[src/rtl/uart_pkg.sv]
// rtl/uart_pkg.sv - shared UART constants and receiver state encoding
package uart_pkg;

    localparam int BAUD       = 9600;
    localparam int OVERSAMPLE = 16;
    localparam int DATA_BITS  = 8;

    typedef enum logic [2:0] {
        IDLE  = 3'd0,
        START = 3'd1,
        DATA  = 3'd2,
        STOP  = 3'd3,
        BREAK = 3'd4
    } rx_state_t;

endpackage

[src/rtl/uart_rxd_if.sv]
// rtl/uart_rxd_if.sv - byte handoff bus between the UART receiver and its consumer
interface uart_rxd_if #(
    parameter int DATA_BITS = uart_pkg::DATA_BITS
);

    logic                 ack;
    logic [DATA_BITS-1:0] data;
    logic                 rdy;
    logic                 frame_err;
    logic                 overrun;
    logic                 busy;

    modport master (
        input  ack,
        output data, rdy, frame_err, overrun, busy
    );

    modport slave (
        output ack,
        input  data, rdy, frame_err, overrun, busy
    );

endinterface

[src/rtl/uart_rx_sync.sv]
// rtl/uart_rx_sync.sv - two-flop synchronizer, resets to all ones (idle line level)
module uart_rx_sync #(
    parameter int WIDTH = 1
) (
    input  logic             clk,
    input  logic             rst,
    input  logic [WIDTH-1:0] d,
    output logic [WIDTH-1:0] q
);

    logic [WIDTH-1:0] meta;

    always_ff @(posedge clk) begin
        if (rst) begin
            meta <= '1;
            q    <= '1;
        end else begin
            meta <= d;
            q    <= meta;
        end
    end

endmodule

[src/rtl/uart_rxd.sv]
// rtl/uart_rxd.sv - 16x oversampling 8N1 UART receiver with a 1-entry holding register
module uart_rxd
    import uart_pkg::*;
#(
    parameter int OVERSAMPLE = uart_pkg::OVERSAMPLE,
    parameter int DATA_BITS  = uart_pkg::DATA_BITS
) (
    input  logic         clk_153600Hz,
    input  logic         rst,
    input  logic         rxd,
    uart_rxd_if.master   bus
);

    localparam int SW = $clog2(OVERSAMPLE);
    localparam int BW = (DATA_BITS > 1) ? $clog2(DATA_BITS) : 1;
    localparam logic [SW-1:0] HALF_LAST = SW'(OVERSAMPLE / 2 - 1);
    localparam logic [SW-1:0] FULL_LAST = SW'(OVERSAMPLE - 1);
    localparam logic [BW-1:0] BIT_LAST  = BW'(DATA_BITS - 1);

    logic                 rxd_s;
    rx_state_t            state;
    logic [SW-1:0]        sample_cnt;
    logic [BW-1:0]        bit_cnt;
    logic [DATA_BITS-1:0] shift;
    logic [DATA_BITS-1:0] data_r;
    logic                 rdy_r;
    logic                 frame_err_r;
    logic                 overrun_r;

    uart_rx_sync #(.WIDTH(1)) u_sync (
        .clk (clk_153600Hz),
        .rst (rst),
        .d   (rxd),
        .q   (rxd_s)
    );

    always_ff @(posedge clk_153600Hz) begin
        if (rst) begin
            state       <= IDLE;
            sample_cnt  <= '0;
            bit_cnt     <= '0;
            shift       <= '0;
            data_r      <= '0;
            rdy_r       <= 1'b0;
            frame_err_r <= 1'b0;
            overrun_r   <= 1'b0;
        end else begin
            frame_err_r <= 1'b0;
            if (bus.ack && rdy_r) begin
                rdy_r     <= 1'b0;
                overrun_r <= 1'b0;
            end
            case (state)
                IDLE: begin
                    sample_cnt <= '0;
                    bit_cnt    <= '0;
                    if (!rxd_s)
                        state <= START;
                end
                START: begin
                    if (sample_cnt == HALF_LAST) begin
                        sample_cnt <= '0;
                        state      <= rxd_s ? IDLE : DATA;
                    end else begin
                        sample_cnt <= sample_cnt + 1'b1;
                    end
                end
                DATA: begin
                    if (sample_cnt == FULL_LAST) begin
                        sample_cnt <= '0;
                        shift      <= {rxd_s, shift[DATA_BITS-1:1]};
                        if (bit_cnt == BIT_LAST) begin
                            bit_cnt <= '0;
                            state   <= STOP;
                        end else begin
                            bit_cnt <= bit_cnt + 1'b1;
                        end
                    end else begin
                        sample_cnt <= sample_cnt + 1'b1;
                    end
                end
                STOP: begin
                    if (sample_cnt == FULL_LAST) begin
                        sample_cnt <= '0;
                        if (rxd_s) begin
                            // A same-cycle ack consumed the old byte, so only an unacked byte counts as overrun.
                            data_r <= shift;
                            rdy_r  <= 1'b1;
                            if (rdy_r && !bus.ack)
                                overrun_r <= 1'b1;
                            state <= IDLE;
                        end else begin
                            frame_err_r <= 1'b1;
                            state       <= BREAK;
                        end
                    end else begin
                        sample_cnt <= sample_cnt + 1'b1;
                    end
                end
                BREAK: begin
                    if (rxd_s)
                        state <= IDLE;
                end
                default: state <= IDLE;
            endcase
        end
    end

    assign bus.data      = data_r;
    assign bus.rdy       = rdy_r;
    assign bus.frame_err = frame_err_r;
    assign bus.overrun   = overrun_r;
    assign bus.busy      = (state != IDLE);

endmodule
[src/flat_wrapper.sv]
// flat-port wrapper written by rule: the top's interface ports become plain ports
module uart_rxd_flat import uart_pkg::*;
#(
    parameter int OVERSAMPLE = uart_pkg::OVERSAMPLE,
    parameter int DATA_BITS  = uart_pkg::DATA_BITS
)
  (clk_153600Hz, rst, rxd, bus_ack, bus_data, bus_rdy, bus_frame_err, bus_overrun, bus_busy);
  uart_rxd_if #(.DATA_BITS(DATA_BITS)) bus_i ();
  input  logic clk_153600Hz;
  input  logic rst;
  input  logic rxd;
  input wire logic [$bits(bus_i.ack)-1:0] bus_ack;
  output wire logic [$bits(bus_i.data)-1:0] bus_data;
  output wire logic [$bits(bus_i.rdy)-1:0] bus_rdy;
  output wire logic [$bits(bus_i.frame_err)-1:0] bus_frame_err;
  output wire logic [$bits(bus_i.overrun)-1:0] bus_overrun;
  output wire logic [$bits(bus_i.busy)-1:0] bus_busy;
  assign bus_i.ack = bus_ack;
  assign bus_data = bus_i.data;
  assign bus_rdy = bus_i.rdy;
  assign bus_frame_err = bus_i.frame_err;
  assign bus_overrun = bus_i.overrun;
  assign bus_busy = bus_i.busy;
  uart_rxd #(.OVERSAMPLE(OVERSAMPLE), .DATA_BITS(DATA_BITS)) u_core (.clk_153600Hz(clk_153600Hz), .rst(rst), .rxd(rxd), .bus(bus_i));
endmodule
[config.mk]
export PLATFORM = asap7
export DESIGN_NAME = uart_rxd_flat
export DESIGN_NICKNAME = d
export VERILOG_FILES = /design/src/rtl/uart_pkg.sv /design/src/rtl/uart_rxd_if.sv /design/src/rtl/uart_rx_sync.sv /design/src/rtl/uart_rxd.sv /design/src/flat_wrapper.sv
export SDC_FILE = /design/constraint.sdc
export NUM_CORES = 1
export LEC_CHECK = 0
export BUFFER_PORTS_ARGS = -buffer_cell BUFx4_ASAP7_75t_R
export CORE_ASPECT_RATIO = 1.5
export CORE_MARGIN = 1.2
export CORE_UTILIZATION = 65
export CORNER = WC
export CTS_BUF_LIST = BUFx4_ASAP7_75t_R BUFx8_ASAP7_75t_R
export CTS_CLUSTER_DIAMETER = 10
export DETAILED_ROUTE_END_ITERATION = 10
export PLACE_DENSITY_LB_ADDON = 0.15
export SLEW_MARGIN = 20
export SYNTH_ARGS = -nofsm -noshare
export SYNTH_HDL_FRONTEND = slang
export SYNTH_SLANG_ARGS = --single-unit
export TNS_END_PERCENT = 30
[constraint.sdc]
# times in ps, capacitances in fF
create_clock -name clk_153600Hz -period 985 [get_ports clk_153600Hz]
set_input_delay 98.5 -clock clk_153600Hz [delete_from_list [all_inputs] [get_ports clk_153600Hz]]
set_output_delay 98.5 -clock clk_153600Hz [all_outputs]
set_load 2 [all_outputs]
After elaboration in Yosys (flattened, before gate mapping):

Index checks and enable logic that the tools add are counted.

* memories kept: 0
* latch bits: 0
* bits in read-only memories: 0
* bits in registers: 31
* memory bits (writable): 0
* output and inout bits: 12
* input port bits: 4
* word-level logic and storage cells: 65

* magnitude comparators: 0
* add/subtract/negate cells: 2
* bitwise operators: 2
* $mul: 0
* shifts and indexed selects: 0
* divide/modulo/power cells: 0
* eq/ne operators: 13
* reductions and logical operators: 13
* mux-type cells: 25

Operators by type and width (number)
* $mux 3: 9
* $pmux 3 s5: 1
* $pmux 4 s3: 1
* $mux 1: 10
* $mux 4: 2
* $ne 2x1->1 const B: 4
* $eq 3x2->1 const B: 2
* $eq 3x3->1 const B: 2
* $pmux 3 s2: 1
* $reduce_and 6->1: 1
* $reduce_bool 3->1: 2
* $add 4x1->4 const B: 1
* $eq 4x3->1 const B: 1
* $eq 4x4->1 const B: 1
* $ne 2x2->1 const B: 2
* $reduce_and 2->1: 2
* $add 3x1->3 const B: 1
* $eq 3x1->1 const B: 1
* $logic_not 3->1: 1
* $reduce_and 3->1: 1
* $reduce_or 3->1: 1
* $logic_and 1x1->1: 2
* $mux 2: 1
* $not 1->1: 2
* 3 further kinds: 3

Depth between registers and ports, before layout:

Gate-level depths: netlist of run 1.

* depth after elaboration: 6
* mapped depth: 8
* mapped depth without buffers: 4

Modules after synthesis:

Synthesis of run 1 repeated with hierarchy kept, for this count alone.

* cell total of the unflattened synthesis: 176
* area, all modules: 22.132 um^2

Modules (own cells, without submodules)
* uart_rxd: cells each 170, area each 21.126 um^2, instances 1
* uart_rx_sync: cells each 6, area each 1.006 um^2, instances 1

Worst setup path after synthesis of run 1:

Ideal clock, no wire load.

* path kind: reg-to-reg
* start point: reg u_core.sample_cnt[0]
* end point: reg u_core.shift[4]
* arrival time: 398.7 ps
* required time: 957.4 ps
* clock period less this slack: 426.3 ps
* path slack: 558.7 ps
* stages on the path, launching flop included: 8
* buffers on the path: 3
* path through: DFFHQNx1 -> OR4x1 -> OR3x1 -> BUFx2 -> BUFx3 -> NAND2x1 -> OA211x2 -> BUFx2

* word-level cells in the longest chain between the ends: 2

Ends and longest elaborated chain
* start: declaration: line uart_rxd.sv:22 `logic [SW-1:0] sample_cnt;`
* start signal: assignment: line uart_rxd.sv:65 `sample_cnt <= sample_cnt + 1'b1;`
* start signal: assignment: line uart_rxd.sv:79 `sample_cnt <= sample_cnt + 1'b1;`
* start signal: assignment: line uart_rxd.sv:97 `sample_cnt <= sample_cnt + 1'b1;`
* $eq 4x4->1: line uart_rxd.sv:69 `if (sample_cnt == FULL_LAST) begin`
* $reduce_and 2->1 (no line)
* end signal: assignment: line uart_rxd.sv:71 `shift <= {rxd_s, shift[DATA_BITS-1:1]};`
* end: declaration: line uart_rxd.sv:24 `logic [DATA_BITS-1:0] shift;`

Every way passes these cells.
A chain may end at the register's enable or synchronous reset.

Final worst setup path of run 1:

* start point: reg u_core.sample_cnt[0]
* end point: reg u_core.overrun_r, in the netlist u_core.bus.overrun

* word-level cells in the longest chain between the ends: 3

Ends and longest elaborated chain
* $eq 4x4->1: line uart_rxd.sv:83 `if (sample_cnt == FULL_LAST) begin`
* $mux 1: line uart_rxd.sv:83
* $mux 1: line uart_rxd.sv:53 `case (state)`
* end signal: assignment: line uart_rxd.sv:46 `overrun_r <= 1'b0;`
* end signal: assignment: line uart_rxd.sv:51 `overrun_r <= 1'b0;`
* end signal: assignment: line uart_rxd.sv:90 `overrun_r <= 1'b1;`
* end: declaration: line uart_rxd.sv:28 `logic overrun_r;`

Every way passes these cells.

==> results, run 1 <==
- The flow ran to the end, and the final reports show no timing, DRC or antenna violations.
- Headroom to the max-slew limit came out at 31.1%.
- The total negative slack for setup checks is 0 ps.
- The number of hold violations in the final report is 0.
- After technology mapping, the gate count stands at 183.
- The final-report max-slew violation count is 0.
- The detail-routed via count per cell is 5.89.
- The cell area that synthesis handed to floorplanning was 22.5 um2.
- The biggest fanout along the worst timing path is 18.
- The combined area of the multi-input logic cells is 9.55 um2.
- The via count of the routed design is 1344.
- The register bit total from synthesis is 31.
- The slowest stage of the critical path belongs to the cell OR5x1_ASAP7_75t_R.
- Setup repair after global routing left no endpoint under its margin.
- The sequential-to-total area share from yosys stat is 40.2%.
- Counting flops with an async set or reset pin after synthesis yields a share of 0%.
- Setup slack on the critical path of the routed design comes to 508 ps.
- Registers take 9.04 um2.
- The count of different cell masters after synthesis is 28.
- The count of max-cap constraint violations is 0.
- Setup violations remaining at the end of the flow were counted as 0.
- The cell row count is 26.
- Summed over all nets, wire length on M3 after detailed routing comes to 166 um.
- The clock arrives with 4.73 ps of skew.
- The number of gates resized after CTS was 0.
- For this run, design rule violations remaining after detail routing come to 0.
- The via count of the first global-routing pass was 1288.
- The synthesized netlist devotes 19.2% of its cell area to compound gates.
- The total power divided by cell area is 2170 mW/mm2.
- Compared with the post-synthesis result, the final layout area differs by 5.26%.
- The static leakage is 332 nW.
- Data on the critical path is required at its endpoint by 1038 ps.
- The clock latency reported for the late side of the worst-skew pair is 77 ps.
- The core region is 33.4 um2.
- The number of top-level pins is 16.
- The number of nets at the end of the flow is 180.
- The die extent in y is 9.60 um.
- The simple logic cell fraction of the synthesized area is 21.9%.
- The most instantiated flip-flop cell in the synthesis netlist is DFFHQNx1_ASAP7_75t_R.
- For this design, the CTS-stage hold fixing added 0 buffers.
- The number of buffers on the longest clock path is 2.
- The net count of the mapped netlist is 187.
- The final wirelength is 314 um.
- The tree is rooted in a BUFx4_ASAP7_75t_R.
- The post-route total power is 0.0000513 W.
- The detailed router put a total of 120 um of wire on M2.
- The CTS clock-pin slew for the worst setup and hold paths is 29 ps.
- The first global-routing pass estimated 536 um of wire.
- Detailed placement ended at an HPWL of 234 um.
- The post-synthesis share of cell area spent on full adders, half adders and majority gates is 0%.
- The worst slack at placement is 514 ps.
- The repair_antennas step left the layout with diodes totalling 0.
- TritonCTS built the clock tree.
- The number of buffers inserted by post-CTS setup repair is 0.
- The number of clock buffers inserted by TritonCTS is 5.
- The total overflow reported by the global router is 0.
- The number of search-and-repair iterations in the first detailed-routing pass is 2.
- The setup slack of the worst register-to-register path is 508 ps.
- The die covers 69.1 um2.
- Data arrives at the worst endpoint at 530 ps.
- For the pin with the worst max-slew slack, the measured transition is 221 ps.
- The violation count after the first detailed-routing iteration is 21.
- The endpoint type of the worst setup path is a flop.
- The pin count of the biggest net entering global routing is 25.
- The final weighted congestion in routability-driven placement is 0.483.
- The total global-route track usage is 6.02%.
- STA classifies the critical path startpoint as a flop.
- The mean post-synth cell area is 0.123 um2.
- The worst-case IR drop observed on VDD is 0.00121 V.
- Cells with a size suffix above 1 make up 31.3% of the layout.
- The count of H-tree levels built during CTS is 2.
- After detailed routing, no signal wire sits above M5.
- The horizontal extent of the die is 7.20 um.
- The worst setup path category is flop to flop.
- Derived from the worst setup path, the maximum achievable clock frequency is 2100 MHz.
- The count of input and output buffers is 15.
- Dividing the detail-routed wire length by the instance count gives 1.38 um.
- After filler insertion, the fill cell instance count of the layout stands at 180.
- Counting I/O delays and the setup requirement, the final critical path takes 477 ps.
- The main combinational cell family by area after synthesis is simple AND/OR/NAND/NOR gates.
- The largest single stage delay on the critical path is 160 ps.
- The signal on the critical path passes through OR4x1 > OR5x1 > OA21x2 > AOI211x1.
- The class of the tightest hold or removal check is input port to flop.
- The post-synthesis share of cell area spent on xor and xnor gates is 1.43%.
- Wire segments on M4 add up to 14 um in the final route.
- The initial utilization of the core area, before any placement, comes to 67.4%.
- The number of routed nets with antenna violations is 0.
- The portion of the clock cycle consumed by the worst path in the final layout is 48.4%.
- For this run, the number of Yosys warnings is 1.
- The sink count of the clock tree is 31.
[cell usage after synthesis, drive strengths merged (2+ instances only)]
| library cell | n | area share, % |
|---|---|---|
| OR4 | 2 | 0.91 |
| NOR2 | 6 | 2.3 |
| AO21 | 6 | 2.3 |
| AND4 | 3 | 1.4 |
| AOI21 | 2 | 1.0 |
| AOI211 | 2 | 1.6 |
| OR3 | 6 | 2.3 |
| AND2 | 3 | 1.2 |
| AND3 | 8 | 3.1 |
| BUF | 29 | 12 |
| DFFHQN | 31 | 40 |
| NAND2 | 22 | 8.6 |
| OA21 | 6 | 2.7 |
| OR2 | 2 | 0.78 |
| INV | 29 | 5.6 |
| OA211 | 19 | 9.9 |
[final cells by class]
type,count,area share (%)
clock buffers,6,2.90
clock inverters,1,0.247
inverters,29,5.36
multi-input cells,94,40.4
flip-flops and latches,31,38.2
well taps,52,6.41
repair buffers,15,6.47
[worst max-delay path, delay by kind of cell, from the launching register on]
family,cells,cell delay (ps)
AO/OA/AOI/OAI,2,93
flip-flops,1,103
AND/OR/NAND/NOR,2,254
[stage by stage]
stage               cells  hold slack, ps  instance area (um2)  util [%]
detailed placement    221            69.8                 22.9      68.7
global route          228            52.1                 23.6      70.9
floorplan             183            67.4                 22.5         -
global placement      221            68.3                 22.9      68.7
finish                228            53.7                 23.6      70.9
CTS                   228            52.2                 23.6      70.9
[kinds of logic after synthesis]
family          count (synthesis)
flops                          31
xor+xnor                        2
compound gates                 38
simple gates                   54
buf+inv                        58
[path summary, 6_finish.rpt]
kind,startpoint,endpoint,cells after the start
max,u_core.sample_cnt[0],u_core.bus.overrun,4
min,rst,u_core.sample_cnt[3],2
max reg2reg,u_core.sample_cnt[0],u_core.bus.overrun,4
min reg2reg,u_core.u_sync.meta,u_core.u_sync.q,1
[cells in the final DEF (no fill, tap or decap), types with 3 or more instances in the layout]
master	Yosys	layout
BUFx4_ASAP7_75t_R	0	20
AND3x1_ASAP7_75t_R	8	8
OA211x2_ASAP7_75t_R	19	19
NAND2x1_ASAP7_75t_R	22	22
AND2x2_ASAP7_75t_R	3	3
OR3x1_ASAP7_75t_R	6	6
OA21x2_ASAP7_75t_R	6	6
AO21x1_ASAP7_75t_R	6	6
INVx1_ASAP7_75t_R	29	29
DFFHQNx1_ASAP7_75t_R	31	31
NOR2x1_ASAP7_75t_R	6	6
[sequential cells by signal (all words and copies together) (netlist names)]
signal	count
u_core.shift	8
u_core.bus.frame_err	1
u_core.bus.overrun	1
u_core.u_sync.q	1
u_core.u_sync.meta	1
u_core.bus.rdy	1
u_core.bus.data	8
u_core.bit_cnt	3
u_core.state	3
u_core.sample_cnt	4
[per-layer routing]
layer,up-vias,GRT usage [%]
M7,-,0
M6,0,0
M5,0,2.29
M4,20,2.34
M3,49,12.6
M2,709,12.0
M1,566,-
[power by group]
| group | switching (W) | total, W | leakage [nW] | internal (W) |
|---|---|---|---|---|
| logic | 0.00000101 | 0.00000222 | 240 | 0.000000972 |
| clock network | 0.00000915 | 0.0000192 | 12.3 | 0.0000100 |
| registers | 0.000000336 | 0.0000299 | 79.4 | 0.0000295 |
Power figures use the tool's default switching activity.
==> inputs of run 2 (changes only) <==
--- a/config.mk
+++ b/config.mk
@@ -8,7 +8,7 @@
 export BUFFER_PORTS_ARGS = -buffer_cell BUFx4_ASAP7_75t_R
 export CORE_ASPECT_RATIO = 1.5
 export CORE_MARGIN = 1.2
-export CORE_UTILIZATION = 65
+export CORE_UTILIZATION = 55
 export CORNER = WC
 export CTS_BUF_LIST = BUFx4_ASAP7_75t_R BUFx8_ASAP7_75t_R
 export CTS_CLUSTER_DIAMETER = 10
==> constraint.sdc (replaced) <==
# times in ps, capacitances in fF
create_clock -name clk_153600Hz -period 411 [get_ports clk_153600Hz]
set_input_delay 41.1 -clock clk_153600Hz [delete_from_list [all_inputs] [get_ports clk_153600Hz]]
set_output_delay 41.1 -clock clk_153600Hz [all_outputs]
set_load 2 [all_outputs]
==> results, run 2 (synthesis results as in run 1) <==
- The run finished with clean final reports.
- The first-pass GRT wire length is 594 um.
- The most frequent standard cell in the layout excluding fill and tap cells is DFFHQNx1_ASAP7_75t_R.
- Setup violations remaining at the end of the flow were counted as 0.
- The core region is 38.8 um2.
- The worst setup path category is flop to output pin.
- After the first detailed-routing iteration, the DRC count stood at 32.
- Setup repair after global routing left no endpoint under its margin.
- Dividing the detail-routed wire length by the instance count gives 1.39 um.
- After detailed placement, the total cell area comes to 24.0 um2.
- The worst setup path is launched from a flop.
- The detail route stage leaves a number of antenna-violating nets equal to 0.
- Across the run, the number of max-cap violations was 0.
- The tree built by TritonCTS fans out to 31 sinks.
- The portion of the clock cycle consumed by the worst path in the final layout is 94.8%.
- The critical path's largest stage delay is 103 ps.
- The setup slack of the worst register-to-register path is 28 ps.
- The die extent in y is 10.2 um.
- The final routed DRC violation total is 0.
- The clock network accounts for 38.9% of the total power.
- The clock period could shrink to 389 ps.
- The horizontal extent of the die is 7.62 um.
- For the worst flop-to-flop path, the logic depth is 5.
- The area enclosed by the die boundary is 77.9 um2.
- The hold-critical path endpoint is u_core.u_sync.meta.
- The final cell area excluding filler cells is 25.1 um2.
- The count of buffers added on input and output ports is 15.
- The count of H-tree levels built during CTS is 2.
- The worst setup path is captured at an output pin.
- Using the TritonRoute via totals, the vias-per-cell ratio works out to 5.84.
- Summed over all nets, wire length on M3 after detailed routing comes to 195 um.
- The root buffer cell chosen for the clock tree is BUFx4_ASAP7_75t_R.
- The internal power is 0.0000985 W.
- Once routing completed, OpenROAD measured the worst setup slack at 21.6 ps.
- After the last flow step, the layout net total stands at 197.
- Summed over all nets, the switching power comes to 0.0000281 W.
- The number of top-level pins is 16.
- The final-report max-slew violation count is 0.
- STA puts the critical path data arrival time at 348 ps.
- The M2 wire length is 124 um.
- Relative to the synthesized area, the layout overhead comes to 11.7%.
- In this run the critical register-to-register path is captured at u_core.bus.overrun.
- Of all nets on the critical path, the largest fanout is 7.
- The total global-route track usage is 5.86%.
- The post-cts gate resize count is 0.
- Combinational cells account for 5.3% of the total power.
- Buffers inserted during clock tree synthesis total 5.
- Dividing total power by cell area gives a power density of 5050 mW/mm2.
- The part of the power in registers is 55.9%.
- The worst hold path begins at rxd.
- Clock-pin slew was measured on the worst setup and hold paths at 31 ps.
- The relative max-transition margin is 49.0%.
- The clock latency reported for the late side of the worst-skew pair is 77 ps.
- The via count of the first global-routing pass is 1437.
- The total overflow reported by the global router is 0.
- In this run the critical register-to-register path is launched from u_core.sample_cnt[3].
- The switching share of power is 22.1%.
- Prior to clock tree synthesis, the placed netlist has a worst setup slack of 32.1 ps.
- Walking the worst path, the cells encountered are BUFx2 > AND3x1 > INVx1 > BUFx4.
- The actual transition at the worst max-transition pin is 163 ps.
- Wires add up to 347 um.
- Detailed routing placed a total of 18 um of wire on M4.
- The class of the tightest hold or removal check is input port to flop.
- The final weighted congestion in routability-driven placement is 0.473.
- The cell row count is 28.
- The worst endpoint required time is 370 ps.
- The wire-length estimate of the detail-placed layout is 255 um.
- In the final layout, the share of cells above drive strength 1 is 37.6%.
- The repair_antennas step left the layout with diodes totalling 0.
- Counting the fill cells in the layout gives 219.
- In the layout the commonest cells are 31 x DFFHQNx1_ASAP7_75t_R, 29 x INVx1_ASAP7_75t_R, 22 x NAND2x1_ASAP7_75t_R.
- The highest-delay cell along the critical path is DFFHQNx1_ASAP7_75t_R.
- TritonCTS built the clock tree.
- The first detailed-routing pass ran for 2 iterations.
- Between clock sinks in the finished design, the worst skew comes to 3.94 ps.
- Timing would allow up to 2570 MHz.
- The analysis attributes to cell leakage a power of 359 nW.
- The number of hold violations in the final report is 0.
- The utilization after layout is 64.7%.
- The initial cell density of the core is 57.9%.
- The number of buffers on the longest clock path is 2.
- The detailed router placed 1461 vias in this run.
- The total negative slack for setup checks is 0 ps.
- The worst hold path passes through 2 cells.
- Entering global routing, the biggest net connects 19 pins.
- The worst-case IR drop observed on VDD is 0.00273 V.
## run 2: worst max-delay path: cells and delay by family (launching register included)
family        cells  cell delay (ps)
flops             1              103
simple gates      1               51
buf+inv           3              116
## run 2: timing repair
action,in CTS,in global routing
hold buffers,2,0
endpoints found under the setup margin,0,1
endpoints found under the hold margin,4,0
setup buffers,0,2
## run 2: metal layers
layer | up-vias | part of all wire [%] | GRT usage (%)
M1 | 601 | - | -
M5 | 0 | 2.3 | 1.80
M4 | 15 | 5.2 | 1.96
M2 | 798 | 36 | 11.0
M6 | 0 | 0 | 0
M3 | 47 | 56 | 13.4
M7 | - | 0 | 0
## run 2: cell type report
cell class / count / area (um2) / area share, %
Sequential cell: 31 / 9.04 / 36.0
Multi-Input combinational cell: 94 / 9.55 / 38.0
Inverter: 29 / 1.27 / 5.05
Tap cell: 56 / 1.63 / 6.50
Timing Repair Buffer: 32 / 2.80 / 11.1
Clock buffer: 6 / 0.685 / 2.73
Clock inverter: 2 / 0.131 / 0.523
## run 2: metrics by stage
step	hold slack (ps)	total power (W)	instances
final	8.75	0.000127	250
after global routing	4.62	0.000130	250
after CTS	7.90	0.000127	248
after detailed placement	68.0	0.0000797	238
after global placement	67.6	0.0000796	238
after floorplan	44.2	0.0000783	183
## run 2: power by group through the flow
stage / logic (W) / clock network, W / registers [W]
after floorplan: 0.00000473 / 0 / 0.0000736
after global placement: 0.00000593 / 0 / 0.0000737
after detailed placement: 0.00000605 / 0 / 0.0000737
after CTS: 0.00000632 / 0.0000494 / 0.0000710
after global routing: 0.00000698 / 0.0000523 / 0.0000708
final: 0.00000667 / 0.0000493 / 0.0000709
## run 2: worst max-delay path by stage
| stage | from | end | slack (ps) |
|---|---|---|---|
| 2_1_floorplan | u_core.sample_cnt[0] | u_core.bus.overrun | 2 |
| 3_3_place_gp | u_core.sample_cnt[3] | u_core.bus.overrun | 36 |
| 3_5_place_dp | u_core.sample_cnt[3] | u_core.bus.overrun | 32 |
| 4_1_cts | u_core.state[0] | bus_busy | 10 |
| 5_1_grt | u_core.state[2] | bus_busy | 7 |
| 6_report | u_core.state[2] | bus_busy | 22 |
==> inputs of run 3 (changes only) <==
--- a/config.mk
+++ b/config.mk
@@ -5,6 +5,7 @@
 export SDC_FILE = /design/constraint.sdc
 export NUM_CORES = 1
 export LEC_CHECK = 0
+export ABC_AREA = 1
 export BUFFER_PORTS_ARGS = -buffer_cell BUFx4_ASAP7_75t_R
 export CORE_ASPECT_RATIO = 1.5
 export CORE_MARGIN = 1.2
==> results, run 3 <==
- The flow ran to the end, and the final reports show no timing, DRC or antenna violations.
- The count of different cell masters after synthesis is 27.
- Global routing consumed, over all layers together, 5.71% of the routing resources.
- In the routed layout, each cell is associated on average with a via count of 5.47.
- The horizontal extent of the die is 7.61 um.
- The longest clock path from root to sink contains 2 buffers.
- Among all cell types in the netlist, the one instantiated most often is DFFHQNx1_ASAP7_75t_R.
- The number of clock buffers inserted by TritonCTS is 5.
- The portion of total power attributed to combinational logic is 29.6%.
- The worst flop-to-flop path endpoint is u_core.state[0].
- The startpoint identified for the worst hold timing path is rxd.
- The sequential-to-total area share from yosys stat is 40.3%.
- The most frequent standard cell in the layout excluding fill and tap cells is DFFHQNx1_ASAP7_75t_R.
- The post-cts hold buffer count is 0.
- The final worst clock skew is 3.95 ps.
- For this run, global-route usage on M4 was measured as 1.59%.
- The CTS tree is done.
- The sort of element at the start of the critical path is a flop.
- Setup repair after global routing left no endpoint under its margin.
- The layout has 218 filler cells.
- The count of input and output buffers is 15.
- The most crowded layer after global routing is M3.
- Summed over all failing endpoints, the final setup total negative slack is 0 ps.
- The worst setup path is of the flop to flop kind.
- In the global route stage, M3 resource usage came out at 13.1%.
- Compared with the post-synthesis result, the final layout area differs by 14.3%.
- The worst setup path is captured at a flop.
- The part of the power in registers is 43.9%.
- The most used flip-flop cell after synthesis is DFFHQNx1_ASAP7_75t_R.
- The HPWL after detailed placement is 256 um.
- The number of top-level pins is 16.
- CTS placed an instance of BUFx4_ASAP7_75t_R at the clock tree root.
- The violation count after the first detailed-routing iteration is 14.
- The area enclosed by the die boundary is 77.8 um2.
- Synthesis inferred 31 register bits.
- The worst register-to-register path has a depth of 7.
- The mean post-synth cell area is 0.133 um2.
- The core outline area is 38.8 um2.
- The analysis attributes to cell leakage a power of 326 nW.
- Data on the critical path arrives at its endpoint at 433 ps.
- The critical path's largest stage delay is 111 ps.
- The critical path starts at u_core.state[2].
- The number of hold violations in the final report is 0.
- The internal power is 0.000121 W.
- The sink count of the clock tree is 31.
- The number of instances in the synthesized netlist is 169.
- The biggest fanout along the worst timing path is 6.
- The floorplan has 28 rows.
- The utilization after layout is 66.1%.
- The post-cts gate resize count is 0.
- The CTS clock-pin slew for the worst setup and hold paths is 30 ps.
- The die extent in y is 10.2 um.
- The worst slack at placement is 35.2 ps.
- The net count of the mapped netlist is 173.
- Global routing consumed, on the M2 layer, 10.6% of the routing resources.
- The antenna diode instance count is 0.
- The final-report max-slew violation count came to 0.
- The switching power is 0.0000613 W.
- Along the worst hold path, the cell count comes to 2.
- Buffers added to address setup during post-CTS repair amount to 0.
- The first-pass GRT wire length is 577 um.
- Static timing analysis puts the maximum clock frequency at 2640 MHz.
- The critical path's top delay family is simple AND/OR/NAND/NOR gates.
- The slowest stage of the critical path is the DFFHQNx1_ASAP7_75t_R cell.
- Routability-driven placement finished with a final weighted congestion of 0.468.
- The logic depth of the worst setup path including buffers is 7.
- The library cells used most frequently in the layout, excluding fill and tap cells, are 31 x DFFHQNx1_ASAP7_75t_R, 28 x INVx1_ASAP7_75t_R, 20 x BUFx4_ASAP7_75t_R.
- The clock network burns 26.5% of the power.
- The worst endpoint required time is 465 ps.
- Detailed routing inserted a total of 1330 vias.
- The final layout contains routed wiring with a total length of 316 um.
- Max-cap violations in this run came to 0.
- Setup violations remaining at the end of the flow were counted as 0.
- After synthesis, the share of flip-flops with an asynchronous set or reset is 0%.
- After synthesis, the cell types taking the most area are DFFHQNx1_ASAP7_75t_R 40%, AOI21x1_ASAP7_75t_R 8.8%, OAI21x1_ASAP7_75t_R 6.2%, AOI211x1_ASAP7_75t_R 5.5%, INVx1_ASAP7_75t_R 5.5%.
- After detailed routing, the number of remaining DRC violations is 0.
- Entering global routing, the biggest net connects 19 pins.
- The via count of the first global-routing pass came to 1347.
- The critical path contains buffers and inverters numbering 0 combined.
- The share of post-route cells with drive strength above 1 is 26.7%.
- In this run the tightest slew margin relative to its limit is 65.0%.
- The minimum setup slack in the final design is 31.8 ps.
- The signal on the critical path passes through NAND2x2 > NOR2x1 > NAND2x1 > NAND2x1 > NOR2x1 > NAND3x1 > AOI21x1.
- The clock latency reported for the late side of the worst-skew pair is 77 ps.
- After detailed routing, the average wire length per cell comes to 1.30 um.
- The worst voltage drop across the vdd grid is 0.00339 V.
- The most critical setup path has its endpoint at u_core.state[0].
- The number of search-and-repair iterations in the first detailed-routing pass is 2.
- In this run the cell area of the synthesized design comes to 22.4 um2.
- For flop-to-flop paths, the worst setup slack is 32 ps.
- The portion of synthesized cell area occupied by the leading cell type is 40.3%.
- In this run the worst hold path is classified as input port to flop.
- Net switching is 33.5% of the power.
- The initial utilization of the core area, before any placement, comes to 57.8%.
- Sorting the synthesized cells by how often they occur yields 31 x DFFHQNx1_ASAP7_75t_R, 28 x INVx1_ASAP7_75t_R, 17 x AOI21x1_ASAP7_75t_R, 12 x NAND2x1_ASAP7_75t_R, 12 x OAI21x1_ASAP7_75t_R.
- At the pin with the least slew margin, the transition time is 112 ps.
- The number of routed nets with antenna violations is 0.
- The total overflow reported by the global router is 0.
- The worst path in the final design needs a cycle of 379 ps, including I/O delays and setup.
- The startpoint of the lowest-slack register-to-register path is u_core.state[2].
- The biggest area consumer among synthesized cells is DFFHQNx1_ASAP7_75t_R.
- In this run the number of H-tree levels came out at 2.
- Power spread over the standard cell area amounts to 7140 mW/mm2.
- Dividing the final minimum period by the clock period gives 92.3%.
- The number of nets at the end of the flow is 190.
- For this run, the number of Yosys warnings is 1.
==> run 3: cell count changes in the layout (fill, tap and decap cells not counted), sizes merged, moves of 3 or more <==
| cell | previous run | this run |
|---|---|---|
| AOI211 | 2 | 7 |
| OA211 | 19 | 1 |
| AND4 | 3 | 0 |
| BUF | 38 | 24 |
| INV | 31 | 35 |
| AOI21 | 2 | 17 |
| OAI21 | 1 | 12 |
| NAND3 | 0 | 3 |
| OR3 | 6 | 2 |
| NOR2 | 6 | 11 |
| NAND2 | 22 | 15 |
| AND3 | 8 | 13 |
| AO21 | 6 | 3 |
==> run 3: kinds of logic (layout without fill, tap and decap cells) <==
logic type | after synthesis | count (layout) | synth area share, %
AND/OR/NAND/NOR | 51 | 51 | 23.2
flip-flops | 31 | 31 | 40.3
AO/OA/AOI/OAI | 45 | 45 | 24.5
buffers and inverters | 41 | 59 | 11.2
XOR/XNOR | 1 | 1 | 0.716
==> run 3: how the worst min path moves through the flow <==
stage / slack [ps] / to
2_1_floorplan: 57 / u_core.u_sync.meta
3_3_place_gp: 68 / u_core.u_sync.q
3_5_place_dp: 70 / u_core.u_sync.q
4_1_cts: 8 / u_core.u_sync.meta
5_1_grt: 5 / u_core.u_sync.meta
6_report: 9 / u_core.u_sync.meta
==> run 3: power groups by stage <==
stage          registers (W)  logic (W)  clock network (W)
2_1_floorplan      0.0000825  0.0000487                  0
3_3_place_gp       0.0000827  0.0000538                  0
3_5_place_dp       0.0000830  0.0000546                  0
4_1_cts            0.0000803  0.0000546          0.0000491
5_1_grt            0.0000806  0.0000579          0.0000515
6_report           0.0000803  0.0000542          0.0000484
==> run 3: per-layer routing <==
metal  share of wire [%]  up-vias  wire, um
M1                     -      572         -
M2                    35      712       110
M3                    57       30       180
M4                   4.1       16        13
M5                   3.5        0        11
M6                     0        0         0
M7                     0        -         0
==> run 3: area by class of cell <==
cell class	instances	area [um2]	area share, %
clock inverter	2	0.131	0.512
tap	56	1.63	6.37
sequential	31	9.04	35.3
timing repair buffer	18	1.75	6.83
clock buffer	6	0.685	2.68
multi-input combinational	97	10.9	42.4
inverter	33	1.52	5.92
==> run 3: worst reg2reg max path, stage by stage, from the launching register on <==
cell	delay [ps]
DFFHQNx1_ASAP7_75t_R	111
NAND2x2_ASAP7_75t_R	42
NOR2x1_ASAP7_75t_R	49
NAND2x1_ASAP7_75t_R	52
NAND2x1_ASAP7_75t_R	24
NOR2x1_ASAP7_75t_R	37
NAND3x1_ASAP7_75t_R	22
AOI21x1_ASAP7_75t_R	20
==> run 3: through the flow <==
step / hold slack (ps) / total power, W / cells / instance area [um2]
floorplan: 57.5 / 0.000131 / 169 / 22.4
global placement: 68.3 / 0.000137 / 235 / 24.8
detailed placement: 69.6 / 0.000138 / 235 / 24.8
CTS: 7.92 / 0.000184 / 243 / 25.6
global route: 5.21 / 0.000190 / 243 / 25.6
finish: 9.01 / 0.000183 / 243 / 25.6
